[config.mk]
export PLATFORM = ihp-sg13g2
export DESIGN_NAME = dct_stage2_rdout
export DESIGN_NICKNAME = d
export VERILOG_FILES = /design/src/rtl/dct_stage2_rdout.sv
export SDC_FILE = /design/constraint.sdc
export NUM_CORES = 1
export LEC_CHECK = 0
export BUFFER_PORTS_ARGS = -buffer_cell sg13g2_buf_1
export CAP_MARGIN = 20
export CORE_ASPECT_RATIO = 1.25
export CORE_MARGIN = 25
export CORE_UTILIZATION = 50
export CTS_CLUSTER_DIAMETER = 200
export DETAILED_ROUTE_END_ITERATION = 10
export PLACE_DENSITY = 0.85
export SYNTH_ARGS = -nofsm -noshare
export SYNTH_HDL_FRONTEND = slang
export SYNTH_SLANG_ARGS = --single-unit
export TNS_END_PERCENT = 1
[constraint.sdc]
create_clock -name clk -period 1.7 [get_ports clk]
set_clock_uncertainty 0.05 [all_clocks]
set_input_delay 0.34 -clock clk [delete_from_list [all_inputs] [get_ports clk]]
set_output_delay 0.34 -clock clk [all_outputs]
set_load 0.02 [all_outputs]
[src/rtl/dct_stage2_rdout.sv]
// dct_stage2_rdout
// Read-side companion to the stage-2 DCT flip-flop bank. Snapshots a full
// 8x8 coefficient block, acknowledges the bank so it can be refilled, and
// streams the 64 coefficients one per beat over valid/ready.
//
// Ports:
//   clk        rising-edge clock
//   rst        synchronous reset, active low
//   blk_valid  bank holds a complete block (held until blk_ack)
//   data_in    bank contents, data_in[col][row], SIZE bits each
//   blk_ack    one-cycle pulse: snapshot taken, bank may be overwritten
//   out_data   current coefficient
//   out_row    row index of out_data
//   out_col    column index of out_data
//   out_last   high on the 64th beat of a block
//   out_valid  out_* fields are valid
//   out_ready  downstream accepts the beat
//
// Build option: DCT_RDOUT_ZIGZAG_EN selects JPEG zigzag scan order;
// without it the scan is column-major raster and no table is built.
//
// state  | meaning
// IDLE   | no block held, waiting for blk_valid
// STREAM | snapshot held, presenting beat k (0..63)

module dct_stage2_rdout #(
    parameter int SIZE = 2
) (
    input  logic                         clk,
    input  logic                         rst,
    input  logic                         blk_valid,
    input  logic [7:0][7:0][SIZE-1:0]    data_in,
    output logic                         blk_ack,
    output logic signed [SIZE-1:0]       out_data,
    output logic [2:0]                   out_row,
    output logic [2:0]                   out_col,
    output logic                         out_last,
    output logic                         out_valid,
    input  logic                         out_ready
);

    typedef enum logic {ST_IDLE, ST_STREAM} state_t;

    state_t                      state;
    logic [7:0][7:0][SIZE-1:0]   snap;
    logic [5:0]                  beat;

    logic                        capture;
    logic                        advance;
    logic [5:0]                  nxt_beat;
    logic [5:0]                  nxt_pos;
    logic [2:0]                  nxt_row;
    logic [2:0]                  nxt_col;
    logic [SIZE-1:0]             nxt_data;

`ifdef DCT_RDOUT_ZIGZAG_EN
    // Entry k is {row, col} of zigzag beat k, i.e. row*8 + col.
    localparam logic [5:0] ZZ_POS [64] = '{
         0,  1,  8, 16,  9,  2,  3, 10, 17, 24, 32, 25, 18, 11,  4,  5,
        12, 19, 26, 33, 40, 48, 41, 34, 27, 20, 13,  6,  7, 14, 21, 28,
        35, 42, 49, 56, 57, 50, 43, 36, 29, 22, 15, 23, 30, 37, 44, 51,
        58, 59, 52, 45, 38, 31, 39, 46, 53, 60, 61, 54, 47, 55, 62, 63
    };

    function automatic logic [5:0] scan_pos(input logic [5:0] idx);
        return ZZ_POS[idx];
    endfunction
`else
    // Column-major raster: col = k[5:3], row = k[2:0]; returned as {row, col}.
    function automatic logic [5:0] scan_pos(input logic [5:0] idx);
        return {idx[2:0], idx[5:3]};
    endfunction
`endif

    // A new block is taken either from idle or on the very edge the last
    // beat leaves, which keeps back-to-back blocks bubble-free.
    always_comb begin
        capture  = blk_valid && ((state == ST_IDLE) || (out_ready && beat == 6'd63));
        advance  = (state == ST_STREAM) && out_ready && (beat != 6'd63);
        nxt_beat = capture ? 6'd0 : beat + 6'd1;
        nxt_pos  = scan_pos(nxt_beat);
        nxt_row  = nxt_pos[5:3];
        nxt_col  = nxt_pos[2:0];
        // On capture the snapshot is not loaded yet, so beat 0 comes straight from the bank.
        nxt_data = capture ? data_in[nxt_col][nxt_row] : snap[nxt_col][nxt_row];
    end

    always_ff @(posedge clk) begin
        if (capture && rst)
            snap <= data_in;
    end

    always_ff @(posedge clk) begin
        if (!rst) begin
            state     <= ST_IDLE;
            blk_ack   <= 1'b0;
            out_valid <= 1'b0;
            out_last  <= 1'b0;
            out_data  <= '0;
            out_row   <= 3'd0;
            out_col   <= 3'd0;
            beat      <= 6'd0;
        end else begin
            blk_ack <= capture;
            if (capture) begin
                state     <= ST_STREAM;
                out_valid <= 1'b1;
                out_last  <= 1'b0;
                beat      <= 6'd0;
                out_data  <= nxt_data;
                out_row   <= nxt_row;
                out_col   <= nxt_col;
            end else if (advance) begin
                beat     <= nxt_beat;
                out_last <= (nxt_beat == 6'd63);
                out_data <= nxt_data;
                out_row  <= nxt_row;
                out_col  <= nxt_col;
            end else if (state == ST_STREAM && out_ready) begin
                state     <= ST_IDLE;
                out_valid <= 1'b0;
                out_last  <= 1'b0;
                beat      <= 6'd0;
            end
        end
    end

endmodule

# == After elaboration in Yosys (flattened, before gate mapping) ==
# Index checks and enable logic that the tools add are counted.
# classes
reduce_logical,11
n_mux,22
add_sub_neg,1
eq_ne,4
bitwise,2
magnitude_cmp,2
# op_table
operator,count
$bmux W16 S3,2
$mux W16,2
$mux W6,3
$bmux W2 S3,2
$eq A6 B6 Y1 const B,2
$mux W3,4
$mux W2,5
$lt A3 B4 Y1 const B,2
$add A6 B1 Y6 const B,1
$ne A6 B6 Y1 const B,1
$reduce_bool A2 Y1,3
$logic_and A1 B1 Y1,5
$mux W1,4
$ne A2 B2 Y1 const B,1
$not A1 Y1,2
$reduce_and A2 Y1,1
$reduce_or A2 Y1,1
$logic_or A1 B1 Y1,1
# totals
ff_bits,145
input_bits,132
output_inout_bits,11
elab_cells,113

# == Logic depth before layout (Yosys ltp) ==
# Gate-level depths: netlist (run 1).
# depth
depth_word,12
depth_mapped,12
ltp_nobuf,8

# == Worst setup path after synthesis (run 1) ==
# OpenSTA, ideal clock, no wires.
# synth_timing
path_kind,in2reg
from,input port blk_valid
to,register out_data[1]
required_time_ps,1527
path_buffers,3
path_stages,11
arrival_ps,1511
setup_ps,123
path_slack_ps,16
cell_sequence,buf_2 nand2b_1 buf_4 nand2_1 o21ai_1 buf_4 mux4_1 a22oi_1 o21ai_1 o21ai_1 o21ai_1
# synth_between
elab_chain_cells,9
word_cells_on_any_way,14
classes_between,mux: 12; reduce/logical: 2
# synth_lines
element,line_no,text
from (decl),31,"input logic blk_valid,"
$logic_and A1 B1 Y1 *,78,capture = blk_valid && ((state == ST_IDLE) || (out_ready && beat == 6'd63));
$mux W6,80,nxt_beat = capture ? 6'd0 : beat + 6'd1;
$bmux W16 S3,85,nxt_data = capture ? data_in[nxt_col][nxt_row] : snap[nxt_col][nxt_row];
$mux W16 (implied by the code),85,
$bmux W2 S3,85,
$mux W2 (implied by the code),85,
$mux W2,85,
$mux W2,113,end else if (advance) begin
$mux W2,105,if (capture) begin
to (signal assigned),110,out_data <= nxt_data;
to (signal assigned),116,out_data <= nxt_data;
to (decl),34,"output logic signed [SIZE-1:0] out_data,"
# Every way passes the cells marked *; elsewhere a longest branch is shown, timed or not. The select of a mux whose other input is x is not followed.
# A chain may end at the register's enable or synchronous reset.

# == Worst setup path after layout (run 1) ==
# layout_timing
from,register beat[3]
to,register out_data[1]
# layout_between
elab_chain_cells,12
word_cells_on_any_way,20
classes_between,add/sub: 1; eq/ne: 2; mux: 12; reduce/logical: 5
# layout_lines
element,line_no,text
from (decl),46,logic [5:0] beat;
from (signal assigned),114,beat <= nxt_beat;
"parallel branches: the longest is 12 deep, another holds $add A6 B1 Y6",--,
# Parallel ways; which one is timed is not known. The select of a mux whose other input is x is not followed.

==> results.sh, run 1 <==
export IMPL_seqPwrFrac_pct=52.6
export IMPL_synth_top_cell_area_share_pct=51.9
export IMPL_rows=48
export IMPL_synth_cells=655
export IMPL_rsz0062_at_grt="true"
export IMPL_ir_drop_uv=6360
export IMPL_fin_ws_ps=-56.3
export IMPL_grt_usage_pct=9.74
export IMPL_final_util_pct=68.4
export IMPL_synth_compound_area_share_pct=6.99
export IMPL_io_buffers=142
export IMPL_fmax_mhz=569
export IMPL_grt_overflow=0
export IMPL_violations="max-fanout violations, negative setup slack"
export IMPL_synth_xor_area_share_pct=1.27
export IMPL_cts_root_buf="buf_8"
export IMPL_vias=6677
export IMPL_hold_worst_slack_ps=106
export IMPL_critPathLaunchType="flop"
export IMPL_synth_seq_area_share_pct=51.9
export IMPL_ys_types=35
export IMPL_ioPinCount=143
export IMPL_p_int_uw=8720
export IMPL_p_switching_uw=1900
export IMPL_postCtsHoldBufs=0
export IMPL_die_area_um2=46500
export IMPL_drv_fanout=1
export IMPL_cts_buffer_depth=3
export IMPL_grt_pass1_vias=6685
export IMPL_worstSetupEndpoint="out_data[1]"
export IMPL_clkLatencyLatePin_ps=370
export IMPL_criticalPathCategory="reg -> reg"
export IMPL_diodes=0
export IMPL_cap_violations=0
export IMPL_drt_wl_total_um=33800
export IMPL_path_clk_slew_ps=30
export IMPL_hold_viol_final=0
export IMPL_fin_cells=1093
export IMPL_relSlewSlack_pct=84.9
export IMPL_dp_cells=1015
export IMPL_numCtsBuffers=49
export IMPL_muxShareOfSynthArea_pct=22.3
export IMPL_postRouteAntennaNets=0
export IMPL_viasPerCell=6.11
export IMPL_synth_simple_gate_area_share_pct=12.2
export IMPL_firstDrtPassIters=4
export IMPL_drcViolationCount=0
export IMPL_die_h_um=235
export IMPL_status="complete, but fails checks"
export IMPL_grt_pass1_wl_um=50200
export IMPL_place_congestion=0.510
export IMPL_r2r_start="beat[3]"
export IMPL_cp_required_ps=1890
export IMPL_drv_slew=0
export IMPL_comb_power_share_pct=9.3
export IMPL_max_slew_worst_pin_slew_ps=378
export IMPL_cts_sink_count=145
export IMPL_pwr_share_clk_pct=38.2
export IMPL_synthesis_area_um2=13700
export IMPL_ys_flop_type="dfrbpq_1"
export IMPL_swShare_pct=17.9
export IMPL_yosysTopAreaCell="dfrbpq_1"
export IMPL_synth_seq_cells=145
export IMPL_startpoint="beat[3]"
export IMPL_grt_start_max_net_pins=17
export IMPL_finalCriticalPeriod_ps=1760
export IMPL_dr_first_iter_drc_count=559
export IMPL_core_um2=26700
export IMPL_initial_core_util_pct=51.1
export IMPL_nNetsFinal=1212
export IMPL_worstHoldPathType="in -> reg"
export IMPL_fin_crit_sh_pct=103
export IMPL_cts_tree="built"
export IMPL_detail_route_wl_per_cell_um=30.9
export IMPL_n_tap_cell=0
export IMPL_dp_final_hpwl_um=26200
export IMPL_p_leak_uw=0.675
export IMPL_setup_tns_ps=-78.3
export IMPL_antenna_found_initial=0
export IMPL_yosysWarnings=1
export IMPL_r2r_cells=9
export IMPL_worstPathArrival_ps=1950
export IMPL_finalSetupViolCount=2
export IMPL_path_max_fanout=7
export IMPL_rr_endpoint="out_data[1]"
export IMPL_ys_top_cells_by_area="dfrbpq_1 52%, mux2_1 19%, mux4_1 3.3%"
export IMPL_avgSynthCellArea_um2=20.9
export IMPL_die_w_um=198
export IMPL_fillers=1182
export IMPL_p_per_area_nw_per_um2=581
export IMPL_drive_above_1_share_pct=10.9
export IMPL_synth_comb_area_leader="multiplexers"
export IMPL_reg2reg_slack_ps=-60
export IMPL_htreeDepth=5
export IMPL_syn_to_final_growth_pct=33.7
export IMPL_endpoint_kind="flop"
cell usage in the layout, fill, tap and decap left out, drive strengths merged, types with 8 or more instances in the layout:
master,instances
a21o,11
a21oi,27
a221oi,10
a22oi,10
buf,333
dfrbpq,145
inv,29
mux2,143
mux4,12
nand2,21
nand2b,8
nand3,28
nand4,10
nor2,42
nor2b,8
nor3,24
nor4,15
o21ai,35
tiehi,145
xnor2,9
power groups by stage:
stage          clock, µW  sequential (µW)  combinational, µW
6_report            4050             5580                986
5_1_grt             4250             5630               1070
4_1_cts             4070             5590                969
3_5_place_dp           0             5610                950
3_3_place_gp           0             5590                913
2_1_floorplan          0             5480                676
Yosys cell counts, types with 3 or more instances:
cell type  count
a21o_1        11
a21oi_1       27
a221oi_1      10
a22oi_1       10
and2_1         4
and3_1         3
buf_1         12
buf_2         27
buf_4         10
buf_8          3
dfrbpq_1     145
inv_1         13
mux2_1       143
mux4_1        12
nand2_1       21
nand2b_1       8
nand3_1       28
nand4_1       10
nor2_1        39
nor2_2         3
nor2b_1        8
nor3_1        23
nor4_1        15
o21ai_1       35
or2_1          4
or3_1          5
or4_1          6
xnor2_1        9
xor2_1         3
cell families (layout without fill, tap and decap cells):
| group | Yosys count | in the layout |
|---|---|---|
| compound gates | 93 | 93 |
| xor+xnor | 12 | 12 |
| buf+inv | 68 | 362 |
| flops | 145 | 145 |
| mux | 155 | 155 |
| other cells | 1 | 145 |
| simple gates | 181 | 181 |
cell type report:
class / instances / area, µm² / area share [%]
Clock inverter: 15 / 81.6 / 0.447
Timing Repair Buffer: 284 / 2590 / 14.2
Tie cell: 145 / 1050 / 5.76
Clock buffer: 49 / 1500 / 8.23
Sequential cell: 145 / 7110 / 38.9
Inverter: 14 / 78.0 / 0.427
Multi-Input combinational cell: 441 / 5860 / 32.1
how the worst min path moves through the flow:
| stage | startpoint | end | slack (ps) | cells after the start |
|---|---|---|---|---|
| final | data_in[104] | snap[104] | 110 | 2 |
| after global routing | data_in[72] | snap[72] | 60 | 2 |
| after CTS | data_in[28] | snap[28] | 80 | 2 |
| after detailed placement | out_last | out_last | 240 | 2 |
| after global placement | out_last | out_last | 230 | 2 |
| after floorplan | snap[108] | snap[108] | 250 | 1 |
routing by layer:
metal   GRT usage, %  up-vias  wire length (µm)
Metal5             0        -                26
Metal4         0.944        6              2980
Metal3          13.3      412             13000
Metal2          26.3     3026             17800
Metal1             -     3233                 -
stage by stage:
step                      instance area (µm²)  worst slack (ps)  total power, µW
after floorplan                         14700              15.8             6160
after global placement                  16500             -30.0             6500
after detailed placement                16500             -69.3             6560
after CTS                               18200              8.86            10600
after global routing                    18300              -145            10900
final                                   18300             -56.3            10600
worst max-delay path, stage by stage (launching register included):
cell and delay (ps):
dfrbpq_2 210, and4_2 220, a221oi_1 180, nor2_2 150
buf_8 120, mux4_1 220, nand2b_1 100, a221oi_1 200
a21o_1 160, o21ai_1 40
registers in the layout, indices dropped and copies added (netlist names):
signal / flops
out_col: 3
state: 1
out_last: 1
beat: 6
snap: 128
out_row: 3
blk_ack: 1
out_data: 2
timing repair:
item	in CTS	in global routing
pin swaps	8	7
resized for setup	6	4
setup endpoints to repair	2	46
setup buffers	9	5
No activity file was read; power rests on OpenSTA's default activity.
==> run 2: changes to the inputs <==
--- a/config.mk
+++ b/config.mk
@@ -12,7 +12,7 @@
 export CORE_UTILIZATION = 50
 export CTS_CLUSTER_DIAMETER = 200
 export DETAILED_ROUTE_END_ITERATION = 10
-export PLACE_DENSITY = 0.85
+export PLACE_DENSITY = 0.82
 export SYNTH_ARGS = -nofsm -noshare
 export SYNTH_HDL_FRONTEND = slang
 export SYNTH_SLANG_ARGS = --single-unit
==> constraint.sdc (replaced) <==
create_clock -name clk -period 1.8 [get_ports clk]
set_clock_uncertainty 0.05 [all_clocks]
set_input_delay 0.36 -clock clk [delete_from_list [all_inputs] [get_ports clk]]
set_output_delay 0.36 -clock clk [all_outputs]
set_load 0.02 [all_outputs]
==> results.sh, run 2 (synthesized netlist as in run 1, its figures left out) <==
export IMPL_finalSetupViolCount=0
export IMPL_diodes=0
export IMPL_worstHoldPathType="in -> reg"
export IMPL_viasPerCell=6.03
export IMPL_drt_wl_total_um=32300
export IMPL_hold_viol_final=0
export IMPL_r2r_cells=8
export IMPL_n_tap_cell=0
export IMPL_postRouteAntennaNets=0
export IMPL_p_leak_uw=0.695
export IMPL_r2r_start="beat[1]"
export IMPL_worstPathArrival_ps=1930
export IMPL_totalPowerFinal_uw=10000
export IMPL_seqCellArea_um2=7100
export IMPL_layout_common_cells="204 x buf_1, 145 x dfrbpq_1, 145 x tiehi, 143 x mux2_1, 54 x buf_8"
export IMPL_ir_drop_uv=6900
export IMPL_endpoint_kind="flop"
export IMPL_final_util_pct=67.1
export IMPL_nNetsFinal=1180
export IMPL_core_um2=26700
export IMPL_cts_tree="built"
export IMPL_dp_final_hpwl_um=25700
export IMPL_critPathLaunchType="flop"
export IMPL_grt_usage_pct=9.13
export IMPL_min_path_cells=2
export IMPL_whs_endpoint="snap[111]"
export IMPL_path_max_fanout=6
export IMPL_die_w_um=198
export IMPL_dp_slack_ps=2.18
export IMPL_rr_endpoint="out_data[0]"
export IMPL_drv_slew=0
export IMPL_hold_worst_slack_ps=128
export IMPL_grt_overflow=0
export IMPL_numCtsBuffers=49
export IMPL_drcViolationCount=0
export IMPL_clkLatencyLatePin_ps=370
export IMPL_violations="max-fanout violations"
export IMPL_rows=48
export IMPL_cts_buffer_depth=3
export IMPL_vias=6401
export IMPL_antenna_found_initial=0
export IMPL_rsz0062_at_grt="true"
export IMPL_multi_input_area_um2=5850
export IMPL_die_h_um=235
export IMPL_grt_start_max_net_pins=17
export IMPL_postCtsHoldBufs=0
export IMPL_status="complete, but fails checks"
export IMPL_syn_to_final_growth_pct=31.2
export IMPL_drive_above_1_share_pct=9.71
export IMPL_die_area_um2=46500
export IMPL_max_slew_worst_pin_slew_ps=273
export IMPL_largest_reg_flops=128
export IMPL_initial_core_util_pct=51.1
export IMPL_relSlewSlack_pct=89.1
export IMPL_grt_pass1_vias=6316
export IMPL_htreeDepth=5
export IMPL_criticalPathCategory="reg -> reg"
export IMPL_fmax_mhz=575
export IMPL_fillers=1185
export IMPL_place_congestion=0.511
export IMPL_dr_wl_metal4_um=2670
export IMPL_reg_top3="snap: 128 flops, beat: 6 flops"
export IMPL_cp_required_ps=1990
export IMPL_fin_ws_ps=61.7
export IMPL_p_per_area_nw_per_um2=558
export IMPL_cts_root_buf="buf_8"
export IMPL_regMostFlops="snap"
export IMPL_path_clk_slew_ps=30
export IMPL_detail_route_wl_per_cell_um=30.4
export IMPL_finalCriticalPeriod_ps=1740
export IMPL_drv_fanout=1
export IMPL_final_common_cell="buf_1"
export IMPL_cts_sink_count=145
export IMPL_fin_crit_sh_pct=96.6
export IMPL_cap_violations=0
export IMPL_wl_metal3_um=12900
export IMPL_io_buffers=142
export IMPL_metal2_length_um=16800
export IMPL_grt_pass1_wl_um=47000
export IMPL_ioPinCount=143
export IMPL_dr_first_iter_drc_count=475
export IMPL_hp_start="data_in[111]"
export IMPL_firstDrtPassIters=4
export IMPL_reg2reg_slack_ps=60
==> run 2: stage by stage <==
stage / cell area, µm² / cells / TNS (ps)
after floorplan: 14700 / 799 / 0
after global placement: 16300 / 996 / 0
after detailed placement: 16300 / 996 / 0
after CTS: 17900 / 1060 / 0
after global routing: 17900 / 1061 / -119
final: 17900 / 1061 / 0
==> run 2: worst max-delay path by stage <==
stage / start / endpoint / slack (ps) / cells past startpoint
5_1_grt: beat[0] / out_data[0] / -50 / 10
4_1_cts: beat[3] / out_data[0] / 60 / 11
3_5_place_dp: blk_valid / out_data[0] / 2 / 11
3_3_place_gp: blk_valid / snap[91] / 70 / 9
2_1_floorplan: blk_valid / out_data[1] / 100 / 11
6_report: beat[1] / out_data[0] / 60 / 8
==> run 2: final cells by class <==
type                            instances  area share [%]
Timing Repair Buffer                  252            12.7
Multi-Input combinational cell        441            32.6
Clock buffer                           49            8.38
Sequential cell                       145            39.6
Tie cell                              145            5.87
Inverter                               14           0.435
Clock inverter                         15           0.455
==> run 2: critical path, stage by stage, from the launching register on <==
cell      delay, ps
dfrbpq_1        220
and4_2          240
buf_2           130
xnor2_1         250
nand4_1         200
a22oi_1         180
nor2_1           70
a221oi_1        170
o21ai_1          90
==> run 2: repair_timing <==
item	CTS	global route
setup buffers	0	1
gates resized for setup	0	7
setup endpoints to repair	0	64
==> run 2: power by group <==
group	internal [µW]	switching [µW]	total, µW
clock network	2660	1170	3830
registers	5020	253	5270
logic	544	362	906
==> run 2: metal layers <==
metal,GRT usage [%],part of all wire (%)
Metal2,24.2,52
Metal3,12.9,40
Metal4,0.878,8.3
Metal5,0,0
==> run 3: changes to the inputs <==
--- a/config.mk
+++ b/config.mk
@@ -10,6 +10,7 @@
 export CORE_ASPECT_RATIO = 1.25
 export CORE_MARGIN = 25
 export CORE_UTILIZATION = 50
+export CTS_BUF_LIST = sg13g2_buf_2 sg13g2_buf_4 sg13g2_buf_8
 export CTS_CLUSTER_DIAMETER = 200
 export DETAILED_ROUTE_END_ITERATION = 10
 export PLACE_DENSITY = 0.82
==> results.sh, run 3 (synthesized netlist as in run 1, its figures left out) <==
export IMPL_crit_top_cell="nand4_1"
export IMPL_nNetsFinal=1185
export IMPL_timing_critical_path_cells="nor2b_1 > nand3_1 > buf_2 > nand4_1 > nand4_1 > a22oi_1 > nor2_1 > a221oi_1 > o21ai_1"
export IMPL_fin_cells=1066
export IMPL_cpPeakStageDelay_ps=230
export IMPL_finalCriticalPeriod_ps=1690
export IMPL_rsz0062_at_grt="true"
export IMPL_fin_crit_sh_pct=93.9
export IMPL_fillers=1248
export IMPL_slowest_stage="nor2b_1"
export IMPL_layout_common_cells="208 x buf_1, 145 x dfrbpq_1, 145 x tiehi, 143 x mux2_1, 70 x buf_8"
export IMPL_drv_slew=0
export IMPL_htreeDepth=5
export IMPL_grt_pass1_vias=6306
export IMPL_syn_to_final_growth_pct=28.9
export IMPL_place_congestion=0.511
export IMPL_worstPathArrival_ps=1810
export IMPL_path_clk_slew_ps=30
export IMPL_cts_root_buf="buf_8"
export IMPL_cp_required_ps=1920
export IMPL_final_util_pct=65.9
export IMPL_p_per_area_nw_per_um2=524
export IMPL_max_slew_worst_pin_slew_ps=215
export IMPL_metal2_length_um=16700
export IMPL_rows=48
export IMPL_critPathLaunchType="flop"
export IMPL_numCtsBuffers=49
export IMPL_grt_start_max_net_pins=17
export IMPL_drcViolationCount=0
export IMPL_vias=6301
export IMPL_regMostFlops="snap"
export IMPL_core_um2=26700
export IMPL_hold_viol_final=0
export IMPL_viasPerCell=5.91
export IMPL_dr_wl_metal4_um=2300
export IMPL_die_w_um=198
export IMPL_endpoint_kind="flop"
export IMPL_totalPowerFinal_uw=9230
export IMPL_die_area_um2=46500
export IMPL_wl_metal3_um=12600
export IMPL_clkLatencyLatePin_ps=310
export IMPL_firstDrtPassIters=5
export IMPL_relSlewSlack_pct=91.4
export IMPL_dp_final_hpwl_um=25700
export IMPL_drt_wl_total_um=31600
export IMPL_io_buffers=142
export IMPL_die_h_um=235
export IMPL_worstHoldPathType="in -> reg"
export IMPL_antenna_found_initial=0
export IMPL_p_leak_uw=0.697
export IMPL_postRouteAntennaNets=0
export IMPL_diodes=0
export IMPL_cap_violations=0
export IMPL_finalSetupViolCount=0
export IMPL_dp_cells=996
export IMPL_dr_first_iter_drc_count=405
export IMPL_drive_above_1_share_pct=9.85
export IMPL_ir_drop_uv=6460
export IMPL_detail_route_wl_per_cell_um=29.6
export IMPL_initial_core_util_pct=51.1
export IMPL_fmax_mhz=591
export IMPL_drv_fanout=1
export IMPL_grt_usage_pct=9.02
export IMPL_final_common_cell="buf_1"
export IMPL_cts_buffer_depth=3
export IMPL_cts_sink_count=145
export IMPL_status="complete, but fails checks"
export IMPL_hold_worst_slack_ps=186
export IMPL_criticalPathCategory="reg -> reg"
export IMPL_n_tap_cell=0
export IMPL_setup_tns_ps=0
export IMPL_violations="max-fanout violations"
export IMPL_ioPinCount=143
export IMPL_grt_pass1_wl_um=46500
export IMPL_path_max_fanout=8
export IMPL_cts_tree="built"
export IMPL_reg_top3="snap: 128 flops, beat: 6 flops"
export IMPL_largest_reg_flops=128
export IMPL_grt_overflow=0
run 3: changes by cell type in the layout (fill, tap and decap cells not counted), moves of 2 or more:
cell and delta:
buf_8 +16, buf_16 -16, buf_1 +4, buf_4 -2
buf_2 +3
run 3: stage by stage:
step	instance area, µm²	worst slack (ps)
after global routing	17600	-32.1
after global placement	16300	73.7
after CTS	17600	69.2
after floorplan	14700	95.8
after detailed placement	16300	2.18
final	17600	109
run 3: layout make-up:
cell class	instances	area, µm²	share of cell area [%]
timing repair buffer	257	2300	13.0
multi-input combinational	441	5860	33.2
sequential	145	7100	40.3
tie	145	1050	5.97
inverter	14	78.0	0.443
clock inverter	15	81.6	0.463
clock buffer	49	1160	6.56
run 3: critical path: cells and delay by family, from the launching register on:
kind	cells	cell delay [ps]
and+or+nand+nor	5	700
AOI/OAI and AO/OA	3	430
DFF	1	220
buffers and inverters	1	150
run 3: timing repair:
action                                  4_1_cts  5_1_grt
hold buffers                                  0        0
resized for setup                             0        7
endpoints found under the setup margin        0       66
setup buffers                                 0        6
hold endpoints to repair                      0        0
run 3: report_power, final:
part	internal (µW)	switching, µW
clock	2010	1060
combinational	543	351
sequential	5020	245
run 3: worst paths after layout:
check	endpoint	cells past startpoint	slack (ps)	start
min reg2reg	out_last	2	240	out_last
min	snap[23]	2	190	data_in[23]
max	out_data[0]	9	110	beat[4]
max reg2reg	out_data[0]	9	110	beat[4]
run 3: routing by layer:
metal	vias up	global-route usage [%]
Metal1	3191	-
Metal4	2	0.706
Metal3	300	12.6
Metal5	-	0
Metal2	2808	24.1
